--- config.mk ---
export PLATFORM = asap7
export DESIGN_NAME = rect_fill_gen
export DESIGN_NICKNAME = d
export VERILOG_FILES = /design/src/rtl/ball_pkg.sv /design/src/rtl/rect_clip.sv /design/src/rtl/rect_fill_gen.sv
export SDC_FILE = /design/constraint.sdc
export NUM_CORES = 1
export LEC_CHECK = 0
export BUFFER_PORTS_ARGS = -buffer_cell BUFx2_ASAP7_75t_R
export CORE_ASPECT_RATIO = 0.6
export CORE_MARGIN = 1
export CORE_UTILIZATION = 35
export CORNER = TC
export DETAILED_ROUTE_END_ITERATION = 8
export PLACE_DENSITY = 0.63
export SYNTH_ARGS = -nofsm -noshare
export SYNTH_HDL_FRONTEND = slang
export SYNTH_SLANG_ARGS = --single-unit
--- constraint.sdc ---
# times in ps, capacitances in fF
create_clock -name clk50M -period 620 [get_ports clk50M]
set_input_delay 31 -clock clk50M [delete_from_list [all_inputs] [get_ports clk50M]]
set_output_delay 31 -clock clk50M [all_outputs]
set_load 2 [all_outputs]
--- src/rtl/ball_pkg.sv ---
// ---------------------------------------------------------------------------
// ball_pkg
// Shared definitions for the ball game frame-buffer path:
//   - screen geometry (SCR_WIDTH x SCR_HEIGHT)
//   - coordinate and colour widths
//   - 3-bit RGB colour constants
//   - rect_fill_gen state encoding
// ---------------------------------------------------------------------------
package ball_pkg;

    localparam int SCR_WIDTH  = 240;
    localparam int SCR_HEIGHT = 320;

    localparam int COORD_XW = 8;
    localparam int COORD_YW = 9;
    localparam int COLOR_W  = 3;

    localparam logic [COLOR_W-1:0] BLACK   = 3'b000;
    localparam logic [COLOR_W-1:0] BLUE    = 3'b001;
    localparam logic [COLOR_W-1:0] GREEN   = 3'b010;
    localparam logic [COLOR_W-1:0] CYAN    = 3'b011;
    localparam logic [COLOR_W-1:0] RED     = 3'b100;
    localparam logic [COLOR_W-1:0] MAGENTA = 3'b101;
    localparam logic [COLOR_W-1:0] YELLOW  = 3'b110;
    localparam logic [COLOR_W-1:0] WHITE   = 3'b111;

    typedef enum logic [1:0] {
        IDLE = 2'd0,
        DRAW = 2'd1,
        FIN  = 2'd2
    } rfg_state_t;

endpackage

--- src/rtl/rect_clip.sv ---
// ---------------------------------------------------------------------------
// rect_clip
// Combinational clipping of a rectangle command against the screen.
//   x0, y0 : rectangle origin (left column, top row)
//   w, h   : rectangle size in pixels
//   xe, ye : last column / row actually on screen, min(origin+size-1, edge)
//   empty  : nothing to draw (zero size or origin off screen)
// xe/ye are meaningless when empty is set.
// ---------------------------------------------------------------------------
module rect_clip
    import ball_pkg::*;
#(
    parameter int WIDTH  = SCR_WIDTH,
    parameter int HEIGHT = SCR_HEIGHT,
    parameter int XW     = COORD_XW,
    parameter int YW     = COORD_YW
) (
    input  logic [XW-1:0] x0,
    input  logic [YW-1:0] y0,
    input  logic [XW-1:0] w,
    input  logic [YW-1:0] h,
    output logic [XW-1:0] xe,
    output logic [YW-1:0] ye,
    output logic          empty
);

    localparam logic [XW:0] X_MAX = (XW+1)'(WIDTH - 1);
    localparam logic [YW:0] Y_MAX = (YW+1)'(HEIGHT - 1);
    localparam logic [XW:0] X_LIM = (XW+1)'(WIDTH);
    localparam logic [YW:0] Y_LIM = (YW+1)'(HEIGHT);

    // One extra bit so origin+size-1 never wraps.
    logic [XW:0] x_sum;
    logic [YW:0] y_sum;

    assign x_sum = {1'b0, x0} + {1'b0, w} - (XW+1)'(1);
    assign y_sum = {1'b0, y0} + {1'b0, h} - (YW+1)'(1);

    always_comb begin
        xe = (x_sum > X_MAX) ? X_MAX[XW-1:0] : x_sum[XW-1:0];
        ye = (y_sum > Y_MAX) ? Y_MAX[YW-1:0] : y_sum[YW-1:0];
        empty = (w == '0) || (h == '0) ||
                ({1'b0, x0} >= X_LIM) || ({1'b0, y0} >= Y_LIM);
    end

endmodule

--- src/rtl/rect_fill_gen.sv ---
// ---------------------------------------------------------------------------
// rect_fill_gen
// Turns one rectangle command into a raster stream of pixel writes
// (x fastest, then y), clipped to the screen, with a ready handshake.
//
// Ports:
//   clk50M      system clock
//   rst         synchronous active-high reset
//   start       command strobe, only looked at while idle
//   x0, y0      rectangle origin
//   w, h        rectangle size
//   fill_color  colour of every emitted pixel
//   outline     (RECT_OUTLINE_EN builds only) emit perimeter only
//   pixel_ready downstream takes the current pixel this cycle
//   busy        pixels are being emitted
//   done        one-cycle pulse when the command completes
//   x, y        pixel coordinate
//   write_en    pixel valid
//   color       pixel colour
//
// Build option: define RECT_OUTLINE_EN to add the outline input.
// ---------------------------------------------------------------------------
module rect_fill_gen
    import ball_pkg::*;
#(
    parameter int WIDTH  = SCR_WIDTH,
    parameter int HEIGHT = SCR_HEIGHT,
    parameter int XW     = COORD_XW,
    parameter int YW     = COORD_YW,
    parameter int CW     = COLOR_W
) (
    input  logic          clk50M,
    input  logic          rst,
    input  logic          start,
    input  logic [XW-1:0] x0,
    input  logic [YW-1:0] y0,
    input  logic [XW-1:0] w,
    input  logic [YW-1:0] h,
    input  logic [CW-1:0] fill_color,
`ifdef RECT_OUTLINE_EN
    input  logic          outline,
`endif
    input  logic          pixel_ready,
    output logic          busy,
    output logic          done,
    output logic [XW-1:0] x,
    output logic [YW-1:0] y,
    output logic          write_en,
    output logic [CW-1:0] color
);

    rfg_state_t state, state_nxt;

    logic [XW-1:0] clip_xe;
    logic [YW-1:0] clip_ye;
    logic          clip_empty;

    logic [XW-1:0] xs_r;
    logic [XW-1:0] xe_r;
    logic [YW-1:0] ys_r;
    logic [YW-1:0] ye_r;
    logic          outline_r;
    logic          outline_in;
    logic          last_pix;

`ifdef RECT_OUTLINE_EN
    assign outline_in = outline;
`else
    assign outline_in = 1'b0;
`endif

    rect_clip #(
        .WIDTH (WIDTH),
        .HEIGHT(HEIGHT),
        .XW    (XW),
        .YW    (YW)
    ) u_clip (
        .x0   (x0),
        .y0   (y0),
        .w    (w),
        .h    (h),
        .xe   (clip_xe),
        .ye   (clip_ye),
        .empty(clip_empty)
    );

    assign last_pix = (x == xe_r) && (y == ye_r);

    // State register
    always_ff @(posedge clk50M) begin
        if (rst) begin
            state <= IDLE;
        end else begin
            state <= state_nxt;
        end
    end

    // Next-state logic
    always_comb begin
        state_nxt = state;
        unique case (state)
            IDLE: begin
                if (start) begin
                    state_nxt = clip_empty ? FIN : DRAW;
                end
            end
            DRAW: begin
                if (pixel_ready && last_pix) begin
                    state_nxt = FIN;
                end
            end
            FIN:     state_nxt = IDLE;
            default: state_nxt = IDLE;
        endcase
    end

    // Output decode; all terms come straight from the state register.
    always_comb begin
        busy     = (state == DRAW);
        write_en = (state == DRAW);
        done     = (state == FIN);
    end

    // Command capture and raster walk.
    always_ff @(posedge clk50M) begin
        if (rst) begin
            x         <= '0;
            y         <= '0;
            color     <= '0;
            xs_r      <= '0;
            xe_r      <= '0;
            ys_r      <= '0;
            ye_r      <= '0;
            outline_r <= 1'b0;
        end else if (state == IDLE && start) begin
            x         <= x0;
            y         <= y0;
            color     <= fill_color;
            xs_r      <= x0;
            xe_r      <= clip_xe;
            ys_r      <= y0;
            ye_r      <= clip_ye;
            outline_r <= outline_in;
        end else if (state == DRAW && pixel_ready && !last_pix) begin
            if (x == xe_r) begin
                x <= xs_r;
                y <= y + 1'b1;
            end else if (outline_r && y != ys_r && y != ye_r) begin
                // Interior outline rows: left edge jumps straight to right edge.
                x <= xe_r;
            end else begin
                x <= x + 1'b1;
            end
        end
    end

endmodule

==> flow_metrics.env, run 1 <==
export IMPL_cp_buffers_inverters=0
export IMPL_grt_max_degree=30
export IMPL_period_share=0.625
export IMPL_ios=64
export IMPL_die_h_um=12.2
export IMPL_p_seq_frac=0.363
export IMPL_clock_sinks=47
export IMPL_h_tree_depth=2
export IMPL_reg2reg_depth=7
export IMPL_rr_endpoint="y[8]"
export IMPL_worstPathArrival_ps=433
export IMPL_synth_compound_area_share=0.269
export IMPL_synth_most_common_cell="XNOR2x2"
export IMPL_crit_fanout=13
export IMPL_synthCells=489
export IMPL_synth_flop_cell="DFFHQNx1"
export IMPL_diodes=0
export IMPL_post_route_util=0.393
export IMPL_hold_violations=0
export IMPL_crit_required_ps=666
export IMPL_rows=37
export IMPL_wirelength_um=1380
export IMPL_tightest_slew_ps=258
export IMPL_end_kind="flop"
export IMPL_vias_per_cell=7.67
export IMPL_yosysSeqAreaShare=0.227
export IMPL_rsz0062_at_grt="no"
export IMPL_track_usage=0.0722
export IMPL_cts_tree="done"
export IMPL_n_fill_cell=816
export IMPL_path_class="reg -> reg"
export IMPL_fin_tns_setup_ps=0
export IMPL_dp_hpwl_um=1090
export IMPL_cp_depth=7
export IMPL_async_flop_share=0
export IMPL_drc=0
export IMPL_intPower_mw=0.198
export IMPL_slew_headroom=0.193
export IMPL_synthesis_nets=532
export IMPL_netSwitchingFraction=0.351
export IMPL_dr_pass1_iters=4
export IMPL_combinationalPowerShare=0.457
export IMPL_regToRegStartpoint="x[3]"
export IMPL_drive_above_1_share=0.462
export IMPL_cp_top_family="simple AND/OR/NAND/NOR gates"
export IMPL_via_count=4688
export IMPL_synth_adder_area_share=0.0133
export IMPL_p_sw_mw=0.107
export IMPL_grt_pass1_wl_um=2160
export IMPL_core_area_sq_um=169
export IMPL_die_area_sq_um=231
export IMPL_worstPathCellList="XNOR2x2, AND4x1, NAND2x1, OR3x1, OR3x1, XNOR2x2, OA211x2"
export IMPL_power_density_nw_per_um2=4600
export IMPL_ir_drop_v=0.00127
export IMPL_max_cap_violations=0
export IMPL_worstHoldPathCells=3
export IMPL_fin_skew_ps=3.76
export IMPL_hold_path_end="y[4]"
export IMPL_synth_seq_cells=47
export IMPL_leakage_nw=53.3
export IMPL_synthTopCellsByCount="48 x XNOR2x2, 47 x DFFHQNx1, 42 x NAND2x1, 41 x AO21x1, 34 x OA211x2"
export IMPL_status="complete, no violations"
export IMPL_min_path_type="in -> reg"
export IMPL_netlist_area_sq_um=60.5
export IMPL_wl_m4_um=129
export IMPL_synth_top_area_share=0.227
export IMPL_detail_route_antenna_nets=0
export IMPL_netlist_top_cells_area="DFFHQNx1 23%, XNOR2x2 13%, OA211x2 6.6%"
export IMPL_slowest_delay_ps=77
export IMPL_detailedPlace_worstSlack_ps=236
export IMPL_hp_start="y0[4]"
export IMPL_clockPowerShare=0.181
export IMPL_synth_distinct_cells=43
export IMPL_initial_core_util=0.358
export IMPL_start_kind="flop"
export IMPL_die_x_um=19.0
export IMPL_cts_resized=0
export IMPL_gp_congestion=0.570
export IMPL_setup_viol=0
export IMPL_drtIter0Drc=111
export IMPL_r2r_slack_ps=233
export IMPL_cts_root_buf="BUFx4"
export IMPL_syn_to_final_growth_pct=9.72
export IMPL_cts_path_max_buffers=2
export IMPL_numCtsBuffers=5
export IMPL_max_freq_mhz=2580
export IMPL_finalPower_mw=0.305
export IMPL_port_buffers=63
export IMPL_avgSynthCellArea_sq_um=0.124
export IMPL_synth_top_cell_by_area="DFFHQNx1"
export IMPL_fin_crit_ps=387
export IMPL_whs_ps=3.75
export IMPL_wl_m3_um=533
export IMPL_drv_slew=0
export IMPL_grt_ovfl_total=0
export IMPL_setup_slack_ps=233
export IMPL_synth_simple_gate_area_frac=0.271
export IMPL_route_layer_m2_wl_um=690
export IMPL_critPathSlowestCell="DFFHQNx1"
export IMPL_clkLatencyLatePin_ps=58
export IMPL_fin_nets=579
export IMPL_avgRoutedWirePerCell_um=2.27
export IMPL_synth_comb_area_leader="simple AND/OR/NAND/NOR gates"
export IMPL_synth_warnings=1
export IMPL_grt_pass1_vias=4206
export IMPL_synth_xor_area_frac=0.163
export IMPL_cts_clk_slew_worst_paths_ps=28
==> stage by stage <==
step / cells / cell area [sq um]
2_1_floorplan: 489 / 60.5
3_3_place_gp: 602 / 65.4
3_5_place_dp: 602 / 65.4
4_1_cts: 610 / 66.3
5_1_grt: 611 / 66.4
6_report: 611 / 66.4
==> flip-flops by register name (all words and copies together), names as in the netlist <==
signal / cells
xe_r: 8
xs_r: 8
color: 3
ye_r: 9
y: 9
state: 2
x: 8
==> power by group through the flow <==
stage,sequential [mW],combinational [mW],clock (mW)
2_1_floorplan,0.113,0.119,0
3_3_place_gp,0.114,0.138,0
6_report,0.111,0.139,0.0551
5_1_grt,0.111,0.146,0.0583
4_1_cts,0.111,0.139,0.0559
3_5_place_dp,0.114,0.139,0
==> cell type report <==
cell class                 instances  area (sq um)  area share
sequential                        47          13.7       0.207
timing repair buffer              66          4.84      0.0730
multi-input combinational        383          43.3       0.653
clock inverter                     1        0.0729     0.00110
clock buffer                       7         0.831      0.0125
tap                               74          2.16      0.0325
inverter                          33          1.44      0.0218
==> layer usage <==
| metal | GRT usage | part of all wire | vias to the layer above |
|---|---|---|---|
| M1 | - | - | 1794 |
| M2 | 0.202 | 0.50 | 2582 |
| M3 | 0.116 | 0.39 | 272 |
| M4 | 0.0250 | 0.093 | 40 |
| M5 | 0.0114 | 0.022 | 0 |
| M6 | 0 | 0 | 0 |
| M7 | 0 | 0 | - |
==> worst register-to-register path: cells and delay by family (launching register included) <==
| kind | cells | stage delay, ps |
|---|---|---|
| simple gates | 4 | 207 |
| flops | 1 | 77 |
| xor+xnor | 2 | 67 |
| compound gates | 1 | 24 |
==> placed cells by master (no fill, tap or decap), types with 3 or more instances in the layout <==
cell	count
AND2x2	19
AND3x1	11
AND4x1	9
AO211x2	5
AO21x1	41
AO221x1	3
AOI21x1	9
BUFx2	64
BUFx4	5
DFFHQNx1	47
INVx1	33
MAJx2	3
NAND2x1	42
NAND3x1	4
NOR2x1	24
NOR3x1	3
OA211x2	34
OA21x2	24
OA31x2	3
OAI21x1	8
OR2x2	23
OR3x1	27
OR4x1	10
XNOR2x1	4
XNOR2x2	48
XOR2x2	8
==> cells by family (layout without fill, tap and decap cells) <==
logic type / after synthesis / in the layout
DFF: 47 / 47
adders and majority gates: 5 / 5
buffers and inverters: 59 / 107
xor gates and xnor gates: 61 / 61
and+or+nand+nor: 177 / 177
AOI/OAI and AO/OA: 140 / 140
==> how the worst max path moves through the flow <==
stage	startpoint	end	slack (ps)
2_1_floorplan	w[1]	xe_r[0]	304
3_3_place_gp	x[4]	y[8]	243
3_5_place_dp	x[3]	y[8]	236
4_1_cts	x[3]	y[8]	235
5_1_grt	x[4]	y[8]	222
6_report	x[3]	y[8]	233
==> timing repair <==
| action | 4_1_cts | 5_1_grt |
|---|---|---|
| hold buffers | 0 | 1 |
| setup buffers | 0 | 0 |
| hold endpoints to repair | 0 | 1 |
Note: power is estimated with default switching activity, not from simulation.
==> inputs of run 2 (changes only) <==
==> constraint.sdc (replaced) <==
# times in ps, capacitances in fF
create_clock -name clk50M -period 401 [get_ports clk50M]
set_input_delay 20.05 -clock clk50M [delete_from_list [all_inputs] [get_ports clk50M]]
set_output_delay 20.05 -clock clk50M [all_outputs]
set_load 2 [all_outputs]
==> flow_metrics.env, run 2 (synthesized netlist as in run 1, its figures left out) <==
export IMPL_max_cap_violations=0
export IMPL_top_regs="y (9), ye_r (9)"
export IMPL_port_buffers=63
export IMPL_rows=37
export IMPL_hp_start="x0[1]"
export IMPL_leakage_nw=54.3
export IMPL_die_x_um=19.0
export IMPL_die_area_sq_um=231
export IMPL_p_seq_frac=0.364
export IMPL_crit_fanout=11
export IMPL_regToRegStartpoint="x[4]"
export IMPL_clock_sinks=47
export IMPL_dp_hpwl_um=1080
export IMPL_n_fill_cell=861
export IMPL_rr_endpoint="y[8]"
export IMPL_numCtsBuffers=5
export IMPL_wl_m3_um=559
export IMPL_initial_core_util=0.358
export IMPL_reg2reg_depth=7
export IMPL_drv_slew=0
export IMPL_fin_nets=586
export IMPL_cts_tree="done"
export IMPL_slowest_delay_ps=74
export IMPL_cts_resized=0
export IMPL_worstPathCellList="XNOR2x2, AND4x1, NAND2x1, OR3x1, OR3x1, XNOR2x2, OA211x2"
export IMPL_h_tree_depth=2
export IMPL_finalPower_mw=0.470
export IMPL_cts_path_max_buffers=2
export IMPL_period_share=0.859
export IMPL_via_count=4687
export IMPL_grt_pass1_vias=4324
export IMPL_grt_max_degree=29
export IMPL_min_path_type="in -> reg"
export IMPL_fin_tns_setup_ps=0
export IMPL_core_area_sq_um=169
export IMPL_max_freq_mhz=2900
export IMPL_vias_per_cell=7.60
export IMPL_fin_skew_ps=5.23
export IMPL_cts_clk_slew_worst_paths_ps=29
export IMPL_most_common_layout_cells="66 x BUFx2, 48 x XNOR2x2, 47 x DFFHQNx1"
export IMPL_combinationalPowerShare=0.464
export IMPL_drtIter0Drc=122
export IMPL_clockPowerShare=0.172
export IMPL_cp_depth=7
export IMPL_wl_m4_um=133
export IMPL_track_usage=0.0718
export IMPL_setup_viol=0
export IMPL_end_kind="flop"
export IMPL_rsz0062_at_grt="no"
export IMPL_grt_ovfl_total=0
export IMPL_drive_above_1_share=0.468
export IMPL_power_density_nw_per_um2=7020
export IMPL_critPathSlowestCell="DFFHQNx1"
export IMPL_drc=0
export IMPL_diodes=0
export IMPL_ir_drop_v=0.00162
export IMPL_syn_to_final_growth_pct=10.7
export IMPL_hold_violations=0
export IMPL_clkLatencyLatePin_ps=59
export IMPL_postCtsSetupRepairBufs=0
export IMPL_dr_pass1_iters=4
export IMPL_slew_headroom=0.509
export IMPL_cp_top_family="simple AND/OR/NAND/NOR gates"
export IMPL_intPower_mw=0.305
export IMPL_wirelength_um=1380
export IMPL_netSwitchingFraction=0.352
export IMPL_grt_pass1_wl_um=2170
export IMPL_tightest_slew_ps=157
export IMPL_ios=64
export IMPL_route_layer_m2_wl_um=657
export IMPL_worstHoldPathCells=4
export IMPL_crit_required_ps=448
export IMPL_die_h_um=12.2
export IMPL_detail_route_antenna_nets=0
export IMPL_cp_buffers_inverters=0
export IMPL_r2r_slack_ps=56
export IMPL_layout_commonest_cell="BUFx2"
export IMPL_gp_congestion=0.566
export IMPL_avgRoutedWirePerCell_um=2.24
export IMPL_path_class="reg -> reg"
export IMPL_cts_root_buf="BUFx4"
export IMPL_worstPathArrival_ps=391
export IMPL_hold_path_end="xs_r[1]"
export IMPL_status="complete, no violations"
export IMPL_start_kind="flop"
export IMPL_fin_crit_ps=345
export IMPL_p_sw_mw=0.166
[run 2: what timing repair did]
action                                  in CTS  in global routing
endpoints found under the setup margin       0                  0
hold buffers                                 3                  0
hold endpoints to repair                     3                  0
[run 2: how the worst max path moves through the flow]
stage	startpoint	endpoint	slack, ps
6_report	x[4]	y[8]	56
5_1_grt	x[4]	y[8]	49
4_1_cts	x[4]	y[8]	59
3_5_place_dp	y0[1]	ye_r[2]	50
3_3_place_gp	y0[1]	ye_r[0]	55
2_1_floorplan	x[3]	y[5]	86
[run 2: layout make-up]
| cell class | instances | area (sq um) | share of cell area |
|---|---|---|---|
| tap | 74 | 2.16 | 0.0322 |
| sequential | 47 | 13.7 | 0.205 |
| timing repair buffer | 73 | 5.54 | 0.0827 |
| clock inverter | 1 | 0.102 | 0.00152 |
| clock buffer | 6 | 0.714 | 0.0107 |
| multi-input combinational | 383 | 43.3 | 0.647 |
| inverter | 33 | 1.44 | 0.0216 |
[run 2: worst reg2reg max path, delay by kind of cell, from the launching register on]
kind	cells	stage delay [ps]
simple gates	4	168
flops	1	74
xor+xnor	2	66
compound gates	1	24
[run 2: metrics by stage]
stage	hold WS, ps	instances	utilization	cell area, sq um	worst slack [ps]
3_3_place_gp	57.6	607	0.390	65.9	55.1
2_1_floorplan	30.0	489	-	60.5	85.9
5_1_grt	5.88	617	0.397	67.0	48.9
3_5_place_dp	57.9	607	0.390	65.9	50.5
4_1_cts	4.29	617	0.397	67.0	59.4
6_report	4.26	617	0.397	67.0	56.5
[run 2: routing by layer]
layer,vias to the layer above,global-route usage,share of wire
M4,40,0.0242,0.096
M3,276,0.122,0.41
M6,0,0,0
M2,2563,0.194,0.48
M1,1808,-,-
M7,-,0,0
M5,0,0.0105,0.021
[run 2: power groups by stage]
stage | registers, mW | logic [mW] | clock network (mW)
final | 0.171 | 0.218 | 0.0810
after global routing | 0.172 | 0.228 | 0.0871
after CTS | 0.171 | 0.218 | 0.0829
after detailed placement | 0.177 | 0.217 | 0
after global placement | 0.177 | 0.216 | 0
after floorplan | 0.174 | 0.184 | 0
